### src/rtl/proc_multiciclo_param.sv
`default_nettype none
// =============================================================================
// proc_multiciclo_param : parametrised multicycle core, 8 regs (R7 = PC),
// single internal bus, external imem/dmem behind req/ready handshakes.
// Optional macro PROC_INSTR_COUNT_EN adds the 32-bit instr_count output.
// Revision: 1.0
// =============================================================================
module proc_multiciclo_param #(
   parameter int DATA_W   = 16,
   parameter int ADDR_W   = 6,
   parameter int RESET_PC = 0
) (
   input  logic              Clock,
   input  logic              Resetn,
   input  logic              Run,
   output logic              imem_req,
   output logic [ADDR_W-1:0] imem_addr,
   input  logic [DATA_W-1:0] imem_rdata,
   input  logic              imem_ready,
   output logic              dmem_req,
   output logic              dmem_we,
   output logic [ADDR_W-1:0] dmem_addr,
   output logic [DATA_W-1:0] dmem_wdata,
   input  logic [DATA_W-1:0] dmem_rdata,
   input  logic              dmem_ready,
   output logic              Done,
   output logic [DATA_W-1:0] BusWires,
   output logic [DATA_W-1:0] Rx_data,
   output logic [DATA_W-1:0] Ry_data,
   output logic [2:0]        Tstep
`ifdef PROC_INSTR_COUNT_EN
   ,
   output logic [31:0]       instr_count
`endif
);

   typedef enum logic [2:0] {
      S_IDLE   = 3'd0,
      S_FETCH  = 3'd1,
      S_DECODE = 3'd2,
      S_IMM    = 3'd3,
      S_ALU    = 3'd4,
      S_WB     = 3'd5,
      S_MEM    = 3'd6,
      S_DONE   = 3'd7
   } state_t;

   localparam logic [3:0] OP_MV   = 4'b0000;
   localparam logic [3:0] OP_MVI  = 4'b0001;
   localparam logic [3:0] OP_ADD  = 4'b0010;
   localparam logic [3:0] OP_SUB  = 4'b0011;
   localparam logic [3:0] OP_LD   = 4'b0100;
   localparam logic [3:0] OP_ST   = 4'b0101;
   localparam logic [3:0] OP_MVNZ = 4'b0110;
   localparam logic [3:0] OP_SLT  = 4'b0111;

   localparam logic [DATA_W-1:0] RESET_PC_W = DATA_W'(RESET_PC);
   localparam logic [DATA_W-1:0] ONE_W      = DATA_W'(1);

   state_t            state;
   state_t            next_state;
   logic [DATA_W-1:0] regs [0:7];
   logic [DATA_W-1:0] acc_a;
   logic [DATA_W-1:0] res_g;
   logic [DATA_W-1:0] alu_result;
   logic [9:0]        ir;
   logic [3:0]        opcode;
   logic [2:0]        rx;
   logic [2:0]        ry;

   assign opcode    = ir[9:6];
   assign rx        = ir[5:3];
   assign ry        = ir[2:0];
   assign Rx_data   = regs[rx];
   assign Ry_data   = regs[ry];
   assign imem_addr = regs[7][ADDR_W-1:0];
   assign Tstep     = state;

   // Every register write is sourced from the bus, so the bus contents follow the state.
   always_comb begin
      BusWires = '0;
      case (state)
         S_FETCH, S_IMM:  BusWires = imem_rdata;
         S_DECODE, S_ALU: BusWires = Ry_data;
         S_WB:            BusWires = res_g;
         S_MEM:           BusWires = dmem_rdata;
         default:         BusWires = '0;
      endcase
   end

   always_comb begin
      alu_result = '0;
      case (opcode)
         OP_ADD:  alu_result = acc_a + BusWires;
         OP_SUB:  alu_result = acc_a - BusWires;
         OP_SLT:  alu_result = {{(DATA_W-1){1'b0}}, (acc_a < BusWires)};
         default: alu_result = '0;
      endcase
   end

   always_comb begin
      next_state = state;
      case (state)
         S_IDLE:   next_state = Run ? S_FETCH : S_IDLE;
         S_FETCH:  next_state = imem_ready ? S_DECODE : S_FETCH;
         S_DECODE: begin
            case (opcode)
               OP_MVI:                 next_state = S_IMM;
               OP_LD, OP_ST:           next_state = S_MEM;
               OP_ADD, OP_SUB, OP_SLT: next_state = S_ALU;
               default:                next_state = S_DONE;
            endcase
         end
         S_IMM:    next_state = imem_ready ? S_DONE : S_IMM;
         S_ALU:    next_state = S_WB;
         S_WB:     next_state = S_DONE;
         S_MEM:    next_state = dmem_ready ? S_DONE : S_MEM;
         S_DONE:   next_state = Run ? S_FETCH : S_IDLE;
         default:  next_state = S_IDLE;
      endcase
   end

   // Handshake outputs are registered from the next state, so they are clean
   // from the first cycle of each state and drop at once on reset.
   always_ff @(posedge Clock or negedge Resetn) begin
      if (!Resetn) begin
         state      <= S_IDLE;
         ir         <= '0;
         acc_a      <= '0;
         res_g      <= '0;
         for (int i = 0; i < 7; i++) regs[i] <= '0;
         regs[7]    <= RESET_PC_W;
         imem_req   <= 1'b0;
         dmem_req   <= 1'b0;
         dmem_we    <= 1'b0;
         dmem_addr  <= '0;
         dmem_wdata <= '0;
         Done       <= 1'b0;
      end else begin
         state    <= next_state;
         imem_req <= (next_state == S_FETCH) || (next_state == S_IMM);
         dmem_req <= (next_state == S_MEM);
         Done     <= (next_state == S_DONE);
         case (state)
            S_FETCH: begin
               if (imem_ready) begin
                  ir      <= imem_rdata[9:0];
                  regs[7] <= regs[7] + ONE_W;
               end
            end
            S_DECODE: begin
               acc_a <= Rx_data;
               if ((opcode == OP_MV) || ((opcode == OP_MVNZ) && (res_g != '0)))
                  regs[rx] <= BusWires;
               if (next_state == S_MEM) begin
                  dmem_we    <= (opcode == OP_ST);
                  dmem_addr  <= Ry_data[ADDR_W-1:0];
                  dmem_wdata <= Rx_data;
               end
            end
            S_IMM: begin
               // A write to R7 is ordered after the increment so it wins (jump).
               if (imem_ready) begin
                  regs[7]  <= regs[7] + ONE_W;
                  regs[rx] <= BusWires;
               end
            end
            S_ALU:   res_g    <= alu_result;
            S_WB:    regs[rx] <= BusWires;
            S_MEM: begin
               if (dmem_ready) begin
                  if (opcode == OP_LD) regs[rx] <= BusWires;
                  dmem_we <= 1'b0;
               end
            end
            default: ;
         endcase
      end
   end

`ifdef PROC_INSTR_COUNT_EN
   always_ff @(posedge Clock or negedge Resetn) begin
      if (!Resetn)
         instr_count <= '0;
      else if (Done)
         instr_count <= instr_count + 32'd1;
   end
`endif

endmodule
`default_nettype wire

### config.mk
export PLATFORM = asap7
export DESIGN_NAME = proc_multiciclo_param
export DESIGN_NICKNAME = d
export VERILOG_FILES = /design/src/rtl/proc_multiciclo_param.sv
export SDC_FILE = /design/constraint.sdc
export NUM_CORES = 1
export LEC_CHECK = 0
export BUFFER_PORTS_ARGS = -buffer_cell BUFx2_ASAP7_75t_R
export CAP_MARGIN = 5
export CELL_PAD_IN_SITES_DETAIL_PLACEMENT = 0
export CELL_PAD_IN_SITES_GLOBAL_PLACEMENT = 1
export CORE_UTILIZATION = 49
export CORNER = TC
export DETAILED_ROUTE_END_ITERATION = 12
export GPL_TIMING_DRIVEN = 0
export HOLD_SLACK_MARGIN = 12.0
export PLACE_DENSITY = 0.79
export REMOVE_ABC_BUFFERS = 1
export SETUP_SLACK_MARGIN = 20.0
export SLEW_MARGIN = 30
export SYNTH_ARGS = -nofsm -noshare
export SYNTH_HDL_FRONTEND = slang
export SYNTH_SLANG_ARGS = --single-unit
### constraint.sdc
# times in ps, capacitances in fF
create_clock -name Clock -period 670 [get_ports Clock]
set_input_delay 67 -clock Clock [delete_from_list [all_inputs] [get_ports Clock]]
set_output_delay 67 -clock Clock [all_outputs]
set_load 1 [all_outputs]
==> results.json, run 1 <==
{
  "status": "complete, no violations",
  "wl_per_cell_um": 2.90,
  "hold_depth": 3,
  "clk_latency_ps": 92,
  "grt_pass1_vias": 14700,
  "r2r-end": "res_g[10]$_DFFE_PN0P_",
  "grt_max_degree": 72,
  "hold_start": "imem_rdata[4]",
  "dr.max_layer_used": "M5",
  "vias": 17100,
  "cts.clk_slew.worst_paths_ps": 19,
  "finalSetupViolCount": 0,
  "finalSetupTns_ps": 0,
  "nets": 1903,
  "ys_types": 51,
  "rrSetupSlack_ps": 36,
  "clock_path_buffers": 2,
  "cts_tree": "done",
  "grt_pass1_wl_um": 8660,
  "wl_m3_um": 2940,
  "num_io_pins": 120,
  "initial_core_util_pct": 49.7,
  "syn_inst": 1578,
  "rsz0062_at_grt": "no",
  "hold_viol": 0,
  "place.gp.congestion": 0.600,
  "synthArstFlopShare_pct": 100,
  "fin_crit_sh_pct": 94.6,
  "cp-start-kind": "flip-flop",
  "yosysSeqAreaShare_pct": 35.8,
  "final_area_um2": 239,
  "drv_cap": 0,
  "diodes": 0,
  "instances_no_fill": 2029,
  "synth_seq_cells": 199,
  "critPathCaptureType": "flip-flop",
  "route.m4.wl_um": 713,
  "critPathSlowestCell": "DFFASRHQNx1",
  "io_buffers": 119,
  "avgSynthCellArea_um2": 0.134,
  "core_area_um2": 424,
  "grt_overflow": 0,
  "min_path_type": "input pin to flip-flop",
  "route.detailed.drc": 0,
  "dieArea_um2": 517,
  "drt_iter0_markers": 439,
  "die_y_um": 22.7,
  "dp.cells": 1983,
  "path_max_fanout": 12,
  "drt_first_pass_iters": 4,
  "die_w_um": 22.7,
  "netlist_area_um2": 211,
  "reg2reg_from": "ir[2]$_DFFE_PN0P_",
  "worstMarginPinSlew_ps": 212,
  "worst_hold_path.endpoint": "ir[4]$_DFFE_PN0P_",
  "clock-root-buffer": "BUFx4",
  "rr_worst_depth": 15,
  "wirelength_um": 5890,
  "maxSlewHeadroom_pct": 33.8,
  "path_class": "flip-flop to flip-flop",
  "min_period_ps": 634,
  "ys.flop_type": "DFFASRHQNx1",
  "cts_buffers": 17,
  "finClkSkew_ps": 7.31,
  "maxSlewViolCount": 0,
  "yosys_warnings": 1,
  "postPlaceCellArea_um2": 232,
  "grt_usage_pct": 13.7,
  "htree_levels": 4,
  "vias_per_cell": 8.43,
  "clock.fmax_ghz": 1.58,
  "drive_gt1_share_pct": 33.5,
  "area_growth_pct": 13.4,
  "rows": 76,
  "antenna_left": 0,
  "cts.sinks": 199,
  "cp.required_ps": 740,
  "hpwl_um": 4440,
  "crit_arrival_ps": 705,
  "worstPathCellList": "AND2x2, AO32x1, OAI21x1, NAND2x2, AND2x2, FAx1, OR2x2, AO21x1, AOI22x1, AO211x2, OA211x2, OA21x2, XNOR2x2, OA21x2, AOI22x1",
  "cpPeakStageDelay_ps": 115,
  "wl_m2_um": 2080
}
cell usage after synthesis, types with 5 or more instances:
master	number	area, um2
XOR2x2	9	1.44
AO211x2	7	1.63
AND3x1	52	4.55
NOR2x1	33	2.89
OR2x2	32	2.80
AOI211x1	11	1.92
AO33x2	13	1.90
AO22x1	22	2.89
OAI22x1	55	8.02
OR4x1	23	2.35
OA31x2	10	2.19
BUFx2	102	7.44
AND4x1	9	0.919
AND2x2	50	4.37
INVx1	126	5.51
BUFx3	11	0.962
AND5x1	5	0.583
AOI21x1	22	2.57
AO32x1	20	2.33
NAND2x1	257	22.5
MAJx2	12	1.57
AO21x1	108	9.45
OAI21x1	28	3.27
AO221x1	23	3.35
OA21x2	190	19.4
XNOR2x2	16	2.57
DFFASRHQNx1	199	75.4
OA211x2	34	3.97
OR3x1	50	4.37
critical path: cells and delay by family (launching register included):
kind / cells / cell delay, ps
AOI/OAI and AO/OA: 9 / 251
xor gates and xnor gates: 1 / 34
adders and majority gates: 1 / 33
DFF: 1 / 115
and+or+nand+nor: 4 / 171
per-stage QoR:
stage	setup slack [ps]	hold WS, ps	util [%]
6_report	35.9	19.1	56.4
5_1_grt	20.8	12.2	56.4
4_1_cts	25.5	12.1	56.2
3_5_place_dp	-88.0	67.3	54.7
3_3_place_gp	-571	66.7	52.5
2_1_floorplan	-368	45.8	-
metal layers:
layer | up-vias | global-route usage (%)
M5 | 0 | 3.07
M6 | 0 | 0
M7 | - | 0
M3 | 1271 | 28.0
M1 | 5939 | -
M4 | 161 | 3.29
M2 | 9724 | 32.5
kinds of logic (layout without fill, tap and decap cells):
| kind of cell | Yosys count | count (layout) | synth area share [%] |
|---|---|---|---|
| XOR/XNOR | 26 | 26 | 1.98 |
| other | 1 | 199 | 0.0207 |
| buffers and inverters | 250 | 351 | 7.32 |
| AND/OR/NAND/NOR | 522 | 522 | 22.3 |
| AO/OA/AOI/OAI | 566 | 566 | 31.7 |
| adder cells (fa/ha/maj) | 14 | 14 | 0.940 |
| flip-flops | 199 | 199 | 35.8 |
cells in the final DEF, fill, tap and decap left out, types with 5 or more instances in the layout:
master	netlist	routed
TIEHIx1	1	199
AND3x1	52	50
AO211x2	7	7
AO21x1	108	108
NAND2x1	257	253
OR3x1	50	50
AOI21x1	22	22
AO33x2	13	13
OAI22x1	55	55
AO221x1	23	23
AO22x1	22	22
AO32x1	20	20
OA211x2	34	34
NOR2x1	33	32
XOR2x2	9	9
BUFx2	102	130
AND5x1	5	5
OA31x2	10	10
OA21x2	190	190
OAI21x1	28	28
MAJx2	12	12
INVx1	126	123
OR2x2	32	32
BUFx6f	2	55
OR4x1	23	23
AND4x1	9	9
XNOR2x2	16	16
AOI211x1	11	11
AND2x2	50	49
BUFx10	0	17
DFFASRHQNx1	199	199
area by class of cell:
class	instances	area, um2
fill	2306	185
clock buffer	24	4.32
clock inverter	8	0.962
multi-input combinational	1128	120
inverter	129	5.90
tap	152	4.43
sequential	199	75.4
tie	199	8.70
timing repair buffer	190	19.1
timing repair:
action | 4_1_cts | 5_1_grt
pin swaps | 0 | 1
setup endpoints to repair | 31 | 6
hold buffers | 6 | 3
resized for setup | 9 | 7
endpoints found under the hold margin | 35 | 3
setup buffers | 4 | 1
worst max-delay path by stage:
stage / start / end / slack [ps] / cells past startpoint
floorplan: ir[0]$_DFFE_PN0P_ / res_g[10]$_DFFE_PN0P_ / -368 / 16
global placement: ir[0]$_DFFE_PN0P_ / res_g[0]$_DFFE_PN0P_ / -571 / 16
detailed placement: Tstep[1]$_DFF_PN0_ / dmem_we$_DFFE_PN0P_ / -88 / 11
CTS: ir[0]$_DFFE_PN0P_ / res_g[10]$_DFFE_PN0P_ / 25 / 18
global route: Tstep[2]$_DFF_PN0_ / res_g[0]$_DFFE_PN0P_ / 21 / 17
finish: ir[2]$_DFFE_PN0P_ / res_g[10]$_DFFE_PN0P_ / 36 / 15
state kept, by name, summed over array words and instances, names as in the netlist:
name        flops
regs          122
acc_a          16
dmem_wdata     16
res_g          16
ir             10
dmem_addr       6
imem_addr       6
Tstep           3
Done            1
dmem_req        1
dmem_we         1
imem_req        1
Power of run 1 is left out: the tool's default activity adds up to more than one toggle a clock period on the data nets, which glitch-free logic cannot reach.
==> inputs of run 2 (changes only) <==
Settings changed: CORE_UTILIZATION 49 to 53, PLACE_DENSITY 0.79 to 0.85.
Clock period 670 ps to 815 ps, I/O delays scaled along.
==> results.json, run 2 (synthesized netlist as in run 1, its figures left out) <==
{
  "status": "complete, no violations",
  "vias_per_cell": 8.40,
  "die_w_um": 21.9,
  "drt_iter0_markers": 500,
  "rows": 73,
  "final_area_um2": 238,
  "min_path_type": "input pin to flip-flop",
  "dieArea_um2": 482,
  "initial_core_util_pct": 53.8,
  "area_growth_pct": 12.8,
  "cts.clk_slew.worst_paths_ps": 20,
  "grt_usage_pct": 14.2,
  "drv_cap": 0,
  "worstMarginPinSlew_ps": 214,
  "rsz0062_at_grt": "no",
  "htree_levels": 4,
  "grt_pass1_vias": 14600,
  "place.gp.congestion": 0.601,
  "multiInputGateArea_um2": 120,
  "drt_first_pass_iters": 6,
  "fill_cells": 2105,
  "seq_area_um2": 75.4,
  "cts.sinks": 199,
  "clock-root-buffer": "BUFx4",
  "vias": 16900,
  "cp.required_ps": 880,
  "route.detailed.drc": 0,
  "finClkSkew_ps": 7.15,
  "min_period_ps": 722,
  "cts_buffers": 17,
  "cp-start-kind": "flip-flop",
  "critPathCaptureType": "flip-flop",
  "antenna_left": 0,
  "hold_viol": 0,
  "io_buffers": 119,
  "drive_gt1_share_pct": 32.7,
  "clock.fmax_ghz": 1.39,
  "largest_reg_flops": 122,
  "wl_m3_um": 2860,
  "wl_per_cell_um": 2.84,
  "path_max_fanout": 43,
  "crit_arrival_ps": 787,
  "postPlaceCellArea_um2": 232,
  "path_class": "flip-flop to flip-flop",
  "hpwl_um": 4320,
  "final_cell_mix": "NAND2x1 (257), DFFASRHQNx1 (199), TIEHIx1 (199)",
  "num_io_pins": 120,
  "clk_latency_ps": 91,
  "wl_m2_um": 1970,
  "cts_tree": "done",
  "finalSetupViolCount": 0,
  "top_register": "regs",
  "diodes": 0,
  "final_common_cell": "NAND2x1",
  "cts_setup_buffers": 0,
  "grt_pass1_wl_um": 8490,
  "maxSlewHeadroom_pct": 33.3,
  "grt_overflow": 0,
  "fin_crit_sh_pct": 88.5,
  "core_area_um2": 392,
  "wirelength_um": 5730,
  "clock_path_buffers": 2,
  "die_y_um": 21.9,
  "maxSlewViolCount": 0,
  "grt_max_degree": 68,
  "route.m4.wl_um": 743,
  "nets": 1893
}
## run 2: worst paths after layout
| check | from | end | slack [ps] | cells past startpoint |
|---|---|---|---|---|
| setup / recovery | ir[0]$_DFFE_PN0P_ | res_g[10]$_DFFE_PN0P_ | 93 | 19 |
| hold / removal | dmem_ready | dmem_we$_DFFE_PN0P_ | 23 | 3 |
| setup reg to reg | ir[0]$_DFFE_PN0P_ | res_g[10]$_DFFE_PN0P_ | 93 | 19 |
| hold reg to reg | regs[89]$_DFFE_PN0P_ | regs[89]$_DFFE_PN0P_ | 67 | 1 |
| max in group asynchronous | Resetn | acc_a[15]$_DFFE_PN0P_ | 618 | 6 |
| min in group asynchronous | Resetn | regs[38]$_DFFE_PN0P_ | 24 | 3 |
## run 2: cell type report
cell class	count	share of cell area, %
clock buffer	20	1.67
clock inverter	12	0.552
inverter	129	2.44
multi-input combinational	1128	50.4
sequential	199	31.7
tap	146	1.79
tie	199	3.66
timing repair buffer	180	7.71
## run 2: metrics by stage
step | util, % | std cells | setup WS (ps) | hold slack [ps] | setup TNS (ps)
floorplan | - | 1655 | -223 | 57.4 | -2853
global placement | 56.9 | 1920 | -406 | 67.1 | -28259
detailed placement | 59.1 | 1974 | 41.6 | 68.0 | 0
CTS | 60.6 | 2009 | 44.3 | 20.3 | 0
global route | 60.7 | 2013 | 79.4 | 18.5 | 0
finish | 60.7 | 2013 | 93.4 | 23.4 | 0
## run 2: worst max-delay path, cell delays in order, from the launching register on
cell and delay [ps]:
DFFASRHQNx1 76, BUFx6f 32, BUFx6f 26, BUFx6f 25, INVx3 56, NAND2x1 36, AO33x2 42, OAI21x1 18
NAND2x1 53, AND2x2 39, FAx1 31, OR2x2 33, AO21x1 23, AOI22x1 20, AO211x2 35, OA211x2 35
OA21x2 26, XNOR2x2 34, OA21x2 25, AOI22x1 14
## run 2: repair_timing
item	in CTS	in global routing
setup endpoints to repair	0	0
endpoints found under the hold margin	44	0
gates resized for setup	0	0
hold buffers	3	0
## run 2: routing by layer
layer / GRT usage [%] / vias to the layer above / part of all wire [%]
M7: 0 / - / 0
M6: 0 / 0 / 0
M5: 3.16 / 0 / 2.6
M4: 3.18 / 140 / 13
M3: 29.2 / 1281 / 50
M2: 33.6 / 9574 / 34
M1: - / 5920 / -
Power of run 2 is left out for the same reason.
